==> src/rtl/trail_writer.sv <==
// Trail writer: turns (x, y, color) point requests into 2-pixel frame-buffer word writes
// through a small request FIFO, and sweeps the whole frame with the background color on request.
module trail_writer #(
  parameter int         H_WORDS    = 320,
  parameter int         V_LINES    = 480,
  parameter logic [3:0] BG_COLOR   = 4'h8,
  parameter int         FIFO_DEPTH = 4
) (
  input  logic        Clk,
  input  logic        Reset,
  input  logic        clear_req,
  input  logic        pt_valid,
  output logic        pt_ready,
  input  logic [9:0]  pt_x,
  input  logic [9:0]  pt_y,
  input  logic [3:0]  pt_color,
  output logic        WE,
  output logic [18:0] write_address,
  output logic [15:0] Data_In,
  output logic        busy_clear,
  output logic [7:0]  drop_count
);

  localparam int          PTR_W     = (FIFO_DEPTH > 1) ? $clog2(FIFO_DEPTH) : 1;
  localparam int          CNT_W     = $clog2(FIFO_DEPTH + 1);
  localparam logic [18:0] LAST_ADDR = 19'(H_WORDS * V_LINES - 1);
  localparam logic [15:0] BG_WORD   = {4'h0, BG_COLOR, 4'h0, BG_COLOR};

  typedef enum logic {IDLE, CLEAR} state_t;

  state_t            state_q, state_d;
  logic [22:0]       mem_q [FIFO_DEPTH];
  logic [PTR_W-1:0]  wr_ptr_q, wr_ptr_d, rd_ptr_q, rd_ptr_d;
  logic [CNT_W-1:0]  count_q, count_d;
  logic              we_q, we_d;
  logic [18:0]       addr_q, addr_d;
  logic [15:0]       data_q, data_d;
  logic              busy_q, busy_d;
  logic [7:0]        drop_q, drop_d;

  logic              accept, in_range, push, pop, flush, idle_step;
  logic [18:0]       pt_addr;
  logic [22:0]       head;

  function automatic logic [PTR_W-1:0] ptr_inc(input logic [PTR_W-1:0] p);
    return (32'(p) == FIFO_DEPTH - 1) ? '0 : p + 1'b1;
  endfunction

  assign pt_ready = (count_q != CNT_W'(FIFO_DEPTH));

  always_comb begin
    accept    = pt_valid && pt_ready;
    in_range  = (32'(pt_x) < 2 * H_WORDS) && (32'(pt_y) < V_LINES);
    pt_addr   = 19'(pt_y) * 19'(H_WORDS) + 19'(pt_x[9:1]);
    head      = mem_q[rd_ptr_q];

    state_d   = state_q;
    we_d      = 1'b0;
    addr_d    = addr_q;
    data_d    = data_q;
    busy_d    = busy_q;
    drop_d    = drop_q;
    push      = accept && in_range;
    pop       = 1'b0;
    flush     = 1'b0;
    idle_step = 1'b0;

    if (accept && !in_range && drop_q != 8'hFF) drop_d = drop_q + 8'd1;

    case (state_q)
      IDLE: begin
        if (clear_req) begin
          state_d = CLEAR;
          flush   = 1'b1;
          we_d    = 1'b1;
          addr_d  = '0;
          data_d  = BG_WORD;
          busy_d  = 1'b1;
        end else begin
          idle_step = 1'b1;
        end
      end
      CLEAR: begin
        // The final sweep edge already behaves as IDLE so queued points follow with no gap.
        if (addr_q == LAST_ADDR) begin
          state_d   = IDLE;
          busy_d    = 1'b0;
          idle_step = 1'b1;
        end else begin
          we_d   = 1'b1;
          addr_d = addr_q + 19'd1;
        end
      end
      default: state_d = IDLE;
    endcase

    if (idle_step && count_q != '0) begin
      pop    = 1'b1;
      we_d   = 1'b1;
      addr_d = head[22:4];
      data_d = {4'h0, head[3:0], 4'h0, head[3:0]};
    end

    wr_ptr_d = wr_ptr_q;
    rd_ptr_d = rd_ptr_q;
    count_d  = count_q;
    if (flush) begin
      rd_ptr_d = wr_ptr_q;
      count_d  = '0;
    end else begin
      if (push) wr_ptr_d = ptr_inc(wr_ptr_q);
      if (pop)  rd_ptr_d = ptr_inc(rd_ptr_q);
      if (push && !pop)      count_d = count_q + 1'b1;
      else if (pop && !push) count_d = count_q - 1'b1;
    end
  end

  always_ff @(posedge Clk or posedge Reset) begin
    if (Reset) begin
      state_q  <= IDLE;
      wr_ptr_q <= '0;
      rd_ptr_q <= '0;
      count_q  <= '0;
      we_q     <= 1'b0;
      addr_q   <= '0;
      data_q   <= '0;
      busy_q   <= 1'b0;
      drop_q   <= '0;
    end else begin
      state_q  <= state_d;
      wr_ptr_q <= wr_ptr_d;
      rd_ptr_q <= rd_ptr_d;
      count_q  <= count_d;
      we_q     <= we_d;
      addr_q   <= addr_d;
      data_q   <= data_d;
      busy_q   <= busy_d;
      drop_q   <= drop_d;
    end
  end

  // Entry storage needs no reset; occupancy is tracked by count_q alone.
  always_ff @(posedge Clk) begin
    if (push && !flush) mem_q[wr_ptr_q] <= {pt_addr, pt_color};
  end

  assign WE            = we_q;
  assign write_address = addr_q;
  assign Data_In       = data_q;
  assign busy_clear    = busy_q;
  assign drop_count    = drop_q;

endmodule

==> config.mk <==
export PLATFORM = ihp-sg13g2
export DESIGN_NAME = trail_writer
export DESIGN_NICKNAME = d
export VERILOG_FILES = /design/src/rtl/trail_writer.sv
export SDC_FILE = /design/constraint.sdc
export NUM_CORES = 1
export LEC_CHECK = 0
export BUFFER_PORTS_ARGS = -buffer_cell sg13g2_buf_2
export CORE_MARGIN = 30
export CORE_UTILIZATION = 40
export DETAILED_ROUTE_END_ITERATION = 12
export PLACE_DENSITY = 0.68
export REMOVE_ABC_BUFFERS = 1
export SLEW_MARGIN = 20
export SYNTH_ARGS = -nofsm -noshare
export SYNTH_HDL_FRONTEND = slang
export SYNTH_SLANG_ARGS = --single-unit
==> constraint.sdc <==
create_clock -name Clk -period 4.9 [get_ports Clk]
set_clock_uncertainty 0.15 [all_clocks]
set_input_delay 0.49 -clock Clk [delete_from_list [all_inputs] [get_ports Clk]]
set_output_delay 0.49 -clock Clk [all_outputs]
set_load 0.02 [all_outputs]
==> summary.md, run 1 <==
| Metric | Value |
|---|---|
| Bufs and invs on worst path | 3 |
| Reg2reg path depth | 10 |
| Post-Synthesis Cells | 719 |
| P_leak | 1.182 µW |
| Yosys reg bits | 133 |
| Die W | 243.7 µm |
| Final period util | 48.71% |
| Final hold vios | 0 |
| CTS Buffer Depth | 3 |
| Fmax achieved | 418.9 MHz |
| PostCTS Resize Cnt | 0 |
| Synth area leader | dfrbpq_1 |
| CP Max Fanout | 8 |
| R2R Path Start | write_address[0]$_DFFE_PP0P_ |
| Die ar. | 59,380 µm² |
| HP Class | reg2reg |
| Initial Util | 40.56% |
| Total number of vias | 5,633 |
| FP Rows | 48 |
| Vias per cell | 6.129 |
| Pre-antenna DRT Iters | 4 |
| Reg2Reg Capture Point | write_address[17]$_DFFE_PP0P_ |
| Violated checks | max-fanout violations |
| Slew Limit Fails | 0 |
| P&R area growth vs syn | 19.09% |
| H-tree level count | 5 |
| I/O Pins | 74 |
| Ys Warns | 1 |
| Fillers | 1,861 |
| Tmin final | 2.387 ns |
| Vias in the first global route | 5,931 |
| Total Nets Final | 944 |
| Total wire length | 25,490 µm |
| Crit path max-delay family | simple AND/OR/NAND/NOR gates |
| Hold path cells | 1 |
| Cells along the critical path | buf_2 -> o21ai_1 -> and4_1 -> and2_1 -> nand3_1 -> nor2_1 -> buf_1 -> buf_1 -> mux2_1 |
| Worst slew margin | 79.84% |
| Num tapcells | 0 |
| Largest net degree at the start of global routing | 17 |
| Metal3 Routed Length | 11,930 µm |
| Inserted Clock Buffers | 49 |
| Gpl congestion | 0.5127 |
| Routed len/inst | 27.74 µm |
| Largest cells by area after synthesis | dfrbpq_1 48%, mux2_1 11%, mux4_1 6.5%, o21ai_1 4.2%, nand2_1 2.9% |
| Peak VDD IR | 2.639 mV |
| Finished Cell Area | 16,070 µm² |
| WHS Endpoint | mem_q[2][22]$_DFFE_PP_ |
| Clock Latency Late Sink | 0.37 ns |
| Seq/Total Area, Yosys | 48.29% |
| Layout Utilization | 48.30% |
| Metal4 wire len | 479 µm |
| RSZ-0062 raised after global routing | no |
| Final HPWL DP | 19,430 µm |
| CTS tree | done |
| Tot GR Track Use | 5.867% |
| Final setup viols | 0 |
| Worst-path clk slew | 0.02 ns |
| Most frequent cells in the layout | 133 x dfrbpq_1, 92 x tiehi, 82 x mux2_1, 64 x buf_2, 62 x o21ai_1 |
| Distinct cell type count of the synthesized netlist | 39 |
| Final antenna-violating net count | 0 |
| Wire length on Metal2 | 13,080 µm |
| Crit path required time | 5.00 ns |
| Port bufs | 64 |
| CP endpoint kind | flip-flop |
| DRC errors left | 0 |
| Hold Crit Start | mem_q[2][22]$_DFFE_PP_ |
| First-pass GRT wire length | 40,070 µm |
| Most common cell after layout, fill and taps aside | dfrbpq_1 |
| Pwr Density | 266.4 nW/µm² |
| Die Span Y | 243.7 µm |
| Synth Cell Area | 13,490 µm² |
| Outcome | finished with violations |
| Setup slack, reg-to-reg | 2.67 ns |
| Core box area | 33,270 µm² |
| Setup TNS | 0 ns |
| Clock Sink Count | 133 |
| Setup bufs post-CTS | 0 |
| Share of cells above drive strength 1 | 13.17% |
| Maxcap violations | 0 |
| Largest stage delay, worst path | 0.40 ns |
| N_diodes | 0 |
| Total gr overflow | 0 |
| Yosys top cell area share | 48.29% |
| Mapped Avg Cell Area | 18.77 µm² |
| Dpl cell area | 14,540 µm² |
| Worst-Margin Slew | 0.5055 ns |
| Startpoint types | primary input |
| Cell mode on critical path | buf_1 |
| Initial antenna violation count | 0 |
| CP max stage cell | nor2_1 |
| CP arrival | 2.48 ns |
| Critical path type | in2reg |
| Hold buffer count at cts | 0 |
| Root buf cell | buf_8 |
| Max-fanout violation count | 1 |
| Starting DRT DRC Count | 194 |
-- registers in the layout, indices dropped and copies added, names as in the netlist --
register / cells
write_address: 19
drop_count: 8
mem_q: 92
wr_ptr_q: 2
WE: 1
rd_ptr_q: 2
state_q: 1
count_q: 3
Data_In: 4
busy_clear: 1
-- layer usage --
metal	GRT usage, %	share of wire, %
Metal2	14.09	51
Metal3	9.806	47
Metal4	0	1.9
Metal5	0	0
-- cells by family (layout without fill, tap and decap cells) --
logic type      count (synthesis)  in the layout  synth area share, %
compound gates                135            135                9.961
xor+xnor                       32             32                3.442
simple gates                  228            228                15.40
mux                           105            105                17.52
buf+inv                        84            186                5.285
flops                         133            133                48.29
other cells                     2            100               0.1076
-- cells in the mapped netlist --
cell	number
a21o_1	18
a21oi_1	37
a21oi_2	2
a221oi_1	4
a22oi_1	12
and2_1	16
and3_1	6
and4_1	5
buf_1	34
buf_2	23
buf_4	10
buf_8	1
dfrbpq_1	133
inv_1	15
inv_2	1
mux2_1	82
mux4_1	23
nand2_1	54
nand2_2	1
nand2b_1	19
nand3_1	32
nand3b_1	3
nand4_1	10
nor2_1	27
nor2_2	1
nor2b_1	17
nor3_1	12
nor3_2	1
nor4_1	2
nor4_2	1
o21ai_1	62
or2_1	8
or3_1	11
or3_2	1
or4_1	1
tiehi	1
tielo	1
xnor2_1	25
xor2_1	7
-- worst reg2reg max path, delay by kind of cell, from the launching register on --
| kind | cells | stage delay (ns) |
|---|---|---|
| AND/OR/NAND/NOR | 5 | 1.07 |
| flip-flops | 1 | 0.25 |
| buffers and inverters | 2 | 0.43 |
| AO/OA/AOI/OAI | 3 | 0.21 |
-- through the flow --
stage / hold WS [ns] / instances / setup WS, ns / power [µW]
5_1_grt: 0.1365 / 919 / 2.294 / 4461
2_1_floorplan: 0.1041 / 749 / 2.254 / 2709
3_5_place_dp: 0.1201 / 865 / 2.075 / 2930
6_report: 0.1261 / 919 / 2.513 / 4280
4_1_cts: 0.1282 / 919 / 2.448 / 4307
3_3_place_gp: 0.1151 / 865 / 2.115 / 2904
-- how the worst max path moves through the flow --
| stage | from | endpoint | slack (ns) | depth (start not counted) |
|---|---|---|---|---|
| 2_1_floorplan | pt_x[8] | mem_q[3][21]$_DFFE_PP_ | 2.25 | 7 |
| 3_3_place_gp | pt_x[8] | mem_q[1][11]$_DFFE_PP_ | 2.12 | 9 |
| 3_5_place_dp | pt_x[8] | mem_q[1][11]$_DFFE_PP_ | 2.08 | 9 |
| 4_1_cts | pt_x[8] | mem_q[1][11]$_DFFE_PP_ | 2.45 | 9 |
| 5_1_grt | pt_x[8] | mem_q[1][16]$_DFFE_PP_ | 2.29 | 9 |
| 6_report | pt_x[8] | mem_q[1][11]$_DFFE_PP_ | 2.51 | 9 |
-- where the power goes --
| part | total, µW | internal [µW] | switching [µW] |
|---|---|---|---|
| combinational | 695 | 400 | 295 |
| clock | 1360 | 969 | 395 |
| sequential | 2220 | 2040 | 176 |
-- cell type report --
cell class	count	area, µm²	area share (%)
Tie cell	100	725.8	4.516
Inverter	16	88.91	0.5532
Sequential cell	133	6516	40.54
Timing Repair Buffer	116	958.0	5.961
Clock buffer	49	1504	9.360
Clock inverter	5	27.22	0.1694
Multi-Input combinational cell	500	6251	38.90
Power figures use the tool's default switching activity.
==> run 2: changes to the inputs <==
--- a/config.mk
+++ b/config.mk
@@ -5,11 +5,12 @@
 export SDC_FILE = /design/constraint.sdc
 export NUM_CORES = 1
 export LEC_CHECK = 0
+export ABC_AREA = 1
 export BUFFER_PORTS_ARGS = -buffer_cell sg13g2_buf_2
 export CORE_MARGIN = 30
 export CORE_UTILIZATION = 40
 export DETAILED_ROUTE_END_ITERATION = 12
-export PLACE_DENSITY = 0.68
+export PLACE_DENSITY = 0.69
 export REMOVE_ABC_BUFFERS = 1
 export SLEW_MARGIN = 20
 export SYNTH_ARGS = -nofsm -noshare
==> constraint.sdc (replaced) <==
create_clock -name Clk -period 2.3 [get_ports Clk]
set_clock_uncertainty 0.15 [all_clocks]
set_input_delay 0.23 -clock Clk [delete_from_list [all_inputs] [get_ports Clk]]
set_output_delay 0.23 -clock Clk [all_outputs]
set_load 0.02 [all_outputs]
==> run 2 against run 1 <==
Effect of this change: the run still ends with max-fanout violations unresolved; first-iteration DRC count grew 16%; combinational power is 120% higher; clock power is 110% higher; routed wire length is 4.8% lower; final cell count grew 10%; cell area decreased by 4.9%; sequential cell count is the same; sequential share of layout area up 2.1 points; die area is 7.0% lower; critical path type is now reg2reg.
==> summary.md, run 2 <==
| Metric | Value |
|---|---|
| FP Rows | 46 |
| RSZ-0062 raised after global routing | no |
| Initial Util | 40.40% |
| Reg2Reg Capture Point | count_q[0]$_DFFE_PP0P_ |
| Final setup margin | 0.3360 ns |
| First-pass GRT wire length | 38,100 µm |
| Synth Cell Area | 12,240 µm² |
| Share of cells above drive strength 1 | 12.75% |
| Root buf cell | buf_8 |
| Startpoint types | flip-flop |
| Ys Warns | 1 |
| Yosys top cell area share | 53.24% |
| Tot GR Track Use | 5.975% |
| Synth area leader | dfrbpq_1 |
| Final antenna-violating net count | 0 |
| Outcome | finished with violations |
| Largest register FFs | 92 |
| R2R Path Start | write_address[0]$_DFFE_PP0P_ |
| N_diodes | 0 |
| Fillers | 1,717 |
| Starting DRT DRC Count | 225 |
| CP arrival | 2.05 ns |
| Final hold vios | 0 |
| Peak VDD IR | 6.060 mV |
| WHS Endpoint | wr_ptr_q[0]$_DFFE_PP0P_ |
| Yosys reg bits | 133 |
| P&R area growth vs syn | 24.84% |
| Worst-Margin Slew | 0.4535 ns |
| Pwr Density | 600.9 nW/µm² |
| Total gr overflow | 0 |
| CTS tree | done |
| Clock Sink Count | 133 |
| Reg2reg path depth | 13 |
| DRC errors left | 0 |
| Most common cell after layout, fill and taps aside | dfrbpq_1 |
| Initial antenna violation count | 0 |
| Largest net degree at the start of global routing | 17 |
| Core box area | 30,300 µm² |
| Largest cells by area after synthesis | dfrbpq_1 53%, a21oi_1 7.3%, nor2_1 6.2%, nand2_1 5.3%, a22oi_1 4.5% |
| Post-Synthesis Cells | 775 |
| Vias per cell | 5.596 |
| Final HPWL DP | 18,610 µm |
| Violated checks | max-fanout violations |
| P_leak | 1.035 µW |
| Total wire length | 24,260 µm |
| Cells along the critical path | nand3_1 -> nor2_2 -> nand4_1 -> nor2_2 -> inv_2 -> o21ai_1 -> nand2_2 -> nand2_2 -> inv_2 -> o21ai_1 -> buf_2 -> a21oi_1 -> a21oi_1 |
| Num tapcells | 0 |
| Crit path required time | 2.39 ns |
| Main synth FF type | dfrbpq_1 |
| Total number of vias | 5,663 |
| Tmin final | 1.964 ns |
| Mapped Avg Cell Area | 15.79 µm² |
| Maxcap violations | 0 |
| Gpl congestion | 0.4933 |
| Synth top cells by count | 133 x dfrbpq_1, 105 x nor2_1, 98 x a21oi_1, 90 x nand2_1, 65 x inv_1 |
| Largest stage delay, worst path | 0.24 ns |
| Place WS | 0.1539 ns |
| Slew Limit Fails | 0 |
| Pre-antenna DRT Iters | 4 |
| CP endpoint kind | flip-flop |
| Max-fanout violation count | 1 |
| Die W | 234.9 µm |
| Port bufs | 64 |
| Distinct cell type count of the synthesized netlist | 29 |
| Routed len/inst | 23.97 µm |
| CP max stage cell | dfrbpq_1 |
| Inserted Clock Buffers | 49 |
| I/O Pins | 74 |
| Vias in the first global route | 5,899 |
| Worst-path clk slew | 0.02 ns |
| Seq/Total Area, Yosys | 53.24% |
| Biggest register | mem_q |
| Setup slack, reg-to-reg | 0.34 ns |
| Total Nets Final | 1,037 |
| CP Max Fanout | 7 |
| CP startpoint | write_address[0]$_DFFE_PP0P_ |
| Die ar. | 55,190 µm² |
| Hold Crit Start | pt_valid |
| Final setup viols | 0 |
| Fmax achieved | 509.2 MHz |
| Final period util | 85.39% |
| Clock Latency Late Sink | 0.37 ns |
| Most frequent cells in the layout | 133 x dfrbpq_1, 104 x nor2_1, 98 x a21oi_1, 92 x tiehi, 90 x nand2_1 |
| Hold path cells | 5 |
| Worst slew margin | 81.91% |
| Die Span Y | 234.9 µm |
| HP Class | in2reg |
| Hold WS | 0.06904 ns |
| Total Power | 9182 µW |
| CTS Buffer Depth | 3 |
| Count leader, synth | dfrbpq_1 |
| Critical path type | reg2reg |
| H-tree level count | 5 |
[run 2: timing repair]
item                                   CTS  global route
resized for setup                        0             1
hold buffers                            10             0
setup endpoints to repair                0             4
setup buffers                            0             2
endpoints found under the hold margin   40             0
[run 2: cell families (layout without fill, tap and decap cells)]
kind of cell | after synthesis | count (layout) | synth area share, %
muxes | 20 | 20 | 2.965
and+or+nand+nor | 294 | 294 | 19.33
other | 2 | 100 | 0.1186
buffers and inverters | 115 | 254 | 6.182
DFF | 133 | 133 | 53.24
AOI/OAI and AO/OA | 178 | 178 | 14.25
xor gates and xnor gates | 33 | 33 | 3.914
[run 2: how the worst max path moves through the flow]
stage                             endpoint  slack [ns]  depth (start not counted)
finish              count_q[0]$_DFFE_PP0P_        0.34                         13
floorplan           mem_q[0][10]$_DFFE_PP_       -0.19                          7
CTS                 count_q[0]$_DFFE_PP0P_        0.21                         12
global route        count_q[0]$_DFFE_PP0P_        0.11                         13
detailed placement   mem_q[1][2]$_DFFE_PP_        0.15                         12
global placement     mem_q[1][1]$_DFFE_PP_        0.21                         12
[run 2: routing by layer]
| metal | up-vias | global-route usage (%) | wire length [µm] |
|---|---|---|---|
| Metal5 | - | 0 | 0 |
| Metal1 | 3063 | - | - |
| Metal2 | 2521 | 15.20 | 13450 |
| Metal4 | 0 | 0 | 636 |
| Metal3 | 79 | 9.317 | 10170 |
[run 2: power by group]
part | switching (µW) | total [µW] | internal, µW
logic | 845 | 1500 | 652
registers | 371 | 4770 | 4400
clock network | 848 | 2910 | 2060
total | 2060 | 9180 | 7120
[run 2: critical path: cells and delay by family (launching register included)]
| family | cells | cell delay, ns |
|---|---|---|
| AND/OR/NAND/NOR | 6 | 0.74 |
| AO/OA/AOI/OAI | 4 | 0.43 |
| buffers and inverters | 3 | 0.26 |
| flip-flops | 1 | 0.24 |
[run 2: final cells by class]
| cell class | instances | area (µm²) | share of cell area, % |
|---|---|---|---|
| Tie cell | 100 | 725.8 | 4.749 |
| Sequential cell | 133 | 6516 | 42.64 |
| Clock inverter | 5 | 27.22 | 0.1781 |
| Clock buffer | 49 | 1504 | 9.843 |
| Inverter | 68 | 375.6 | 2.458 |
| Multi-Input combinational cell | 525 | 4957 | 32.44 |
| Timing Repair Buffer | 132 | 1176 | 7.694 |
[run 2: metrics by stage]
| stage | area, µm² | std cells | setup TNS, ns | util [%] |
|---|---|---|---|---|
| CTS | 15260 | 1010 | 0 | 50.37 |
| floorplan | 12570 | 826 | -5.427 | - |
| finish | 15280 | 1012 | 0 | 50.44 |
| global placement | 13570 | 946 | 0 | 44.78 |
| global route | 15280 | 1012 | 0 | 50.44 |
| detailed placement | 13570 | 946 | 0 | 44.78 |
==> run 3: changes to the inputs <==
==> constraint.sdc (replaced) <==
create_clock -name Clk -period 2.2 [get_ports Clk]
set_clock_uncertainty 0.15 [all_clocks]
set_input_delay 0.22 -clock Clk [delete_from_list [all_inputs] [get_ports Clk]]
set_output_delay 0.22 -clock Clk [all_outputs]
set_load 0.02 [all_outputs]
==> run 3 against run 2 <==
Effect of this change: the flow still finishes with violations (max-fanout violations); total power is 4.7% higher; via count is 0.12% lower; critical path depth shrank 1; global-route usage is essentially flat; clock power rose by 5%; sequential power rose by 4.6%; largest cell class unchanged.
==> summary.md, run 3 (synthesis results as in run 2) <==
| Metric | Value |
|---|---|
| Crit path required time | 2.28 ns |
| Vias per cell | 5.583 |
| Starting DRT DRC Count | 230 |
| Final setup margin | 0.1921 ns |
| Tmin final | 2.008 ns |
| Final hold vios | 0 |
| Total number of vias | 5,656 |
| Biggest register | mem_q |
| Root buf cell | buf_8 |
| CTS Buffer Depth | 3 |
| Gpl congestion | 0.4910 |
| Num tapcells | 0 |
| Total gr overflow | 0 |
| Worst-path clk slew | 0.03 ns |
| P_int | 7449 µW |
| Clock Latency Late Sink | 0.37 ns |
| Max-fanout violation count | 1 |
| CP endpoint kind | flip-flop |
| Violated checks | max-fanout violations |
| P_sw | 2166 µW |
| Combinational power share | 16.4% |
| CP max stage cell | dfrbpq_1 |
| CP arrival | 2.09 ns |
| Metal4 wire len | 640 µm |
| Switch share | 22.52% |
| Clock share of power | 31.7% |
| First-pass GRT wire length | 38,200 µm |
| Clock Sink Count | 133 |
| Largest register FFs | 92 |
| Final setup viols | 0 |
| Initial antenna violation count | 0 |
| Wire length on Metal2 | 13,360 µm |
| Slew Limit Fails | 0 |
| Maxcap violations | 0 |
| Core box area | 30,300 µm² |
| Total wire length | 24,470 µm |
| Initial Util | 40.40% |
| Cells along the critical path | nand3_1 -> nor2_2 -> nand4_1 -> nor2_2 -> inv_2 -> o21ai_1 -> nand2_2 -> nand2_2 -> inv_2 -> o21ai_1 -> a21oi_1 -> a21oi_1 |
| Most common cell after layout, fill and taps aside | dfrbpq_1 |
| I/O Pins | 74 |
| Metal3 Routed Length | 10,450 µm |
| Most frequent cells in the layout | 133 x dfrbpq_1, 104 x nor2_1, 98 x a21oi_1, 92 x tiehi, 90 x nand2_1 |
| Worst slew margin | 82.70% |
| Hold WS | 0.06823 ns |
| Fmax achieved | 498.0 MHz |
| Pwr Density | 626.9 nW/µm² |
| Final HPWL DP | 18,710 µm |
| Peak VDD IR | 9.936 mV |
| Critical path type | reg2reg |
| FP Rows | 46 |
| Die ar. | 55,190 µm² |
| Bufs and invs on worst path | 2 |
| H-tree level count | 5 |
| Final antenna-violating net count | 0 |
| Startpoint types | flip-flop |
| Flop pwr share | 51.9% |
| Share of cells above drive strength 1 | 13.13% |
| Largest stage delay, worst path | 0.24 ns |
| Final period util | 91.27% |
| DRC errors left | 0 |
| P&R area growth vs syn | 25.32% |
| Worst-Margin Slew | 0.4338 ns |
| CTS tree | done |
| Inserted Clock Buffers | 49 |
| Crit path max-delay family | simple AND/OR/NAND/NOR gates |
| Tot GR Track Use | 6.010% |
| Total Nets Final | 1,038 |
| Pre-antenna DRT Iters | 5 |
| Vias in the first global route | 5,878 |
| Die W | 234.9 µm |
| Routed len/inst | 24.15 µm |
| Die Span Y | 234.9 µm |
| Layout Utilization | 50.63% |
| HP Class | in2async |
| Setup slack, reg-to-reg | 0.19 ns |
| N_diodes | 0 |
| Port bufs | 64 |
| Largest net degree at the start of global routing | 17 |
| Outcome | finished with violations |
| P_leak | 1.029 µW |
| Place WS | 0.1775 ns |
| CP Max Fanout | 7 |
==> run 3: changes by cell type in the layout (fill, tap and decap cells not counted), sizes merged <==
cell | previous run | this run
buf | 171 | 172
==> run 3: worst reg2reg max path, stage delays in order, from the launching register on <==
cell	delay, ns
dfrbpq_1	0.24
nand3_1	0.16
nor2_2	0.09
nand4_1	0.17
nor2_2	0.11
inv_2	0.06
o21ai_1	0.18
nand2_2	0.12
nand2_2	0.07
inv_2	0.08
o21ai_1	0.24
a21oi_1	0.12
a21oi_1	0.08
==> run 3: path summary, 6_finish.rpt <==
path	start	depth (start not counted)	to
min in group Clk	pt_x[7]	3	mem_q[2][10]$_DFFE_PP_
setup / recovery	write_address[0]$_DFFE_PP0P_	12	count_q[0]$_DFFE_PP0P_
setup reg to reg	write_address[0]$_DFFE_PP0P_	12	count_q[0]$_DFFE_PP0P_
max in group asynchronous	Reset	4	busy_clear$_DFFE_PP0P_
hold reg to reg	mem_q[0][22]$_DFFE_PP_	1	mem_q[0][22]$_DFFE_PP_
hold / removal	Reset	2	rd_ptr_q[1]$_DFFE_PP0P_
==> run 3: area by class of cell <==
type | instances | area (µm²)
Tie cell | 100 | 725.8
Timing Repair Buffer | 133 | 1234
Fill cell | 1751 | 14960
Sequential cell | 133 | 6516
Multi-Input combinational cell | 525 | 4957
Clock inverter | 5 | 27.22
Inverter | 68 | 375.6
Clock buffer | 49 | 1504
==> run 3: metal layers <==
metal | share of wire [%] | global-route usage, %
Metal2 | 55 | 15.27
Metal5 | 0.086 | 0
Metal3 | 43 | 9.385
Metal4 | 2.6 | 0
==> run 3: power groups by stage <==
stage / clock network, µW / logic, µW / registers, µW
floorplan: 0 / 1000 / 4980
global placement: 0 / 1520 / 4990
detailed placement: 0 / 1560 / 5010
CTS: 3070 / 1590 / 4990
global route: 3200 / 1780 / 5070
finish: 3050 / 1580 / 4990
==> run 3: stage by stage <==
step	std cells	area (µm²)	TNS (ns)	power [µW]
floorplan	826	12570	-9.825	5982
global placement	948	13630	0	6514
detailed placement	948	13630	0	6576
CTS	1012	15330	0	9657
global route	1013	15340	-0.008897	10050
finish	1013	15340	0	9615
==> run 3: what timing repair did <==
action                                  CTS  global route
hold buffers                             10             0
gates resized for setup                   0             2
setup buffers                             0             1
endpoints found under the hold margin    40             0
endpoints found under the setup margin    0             3
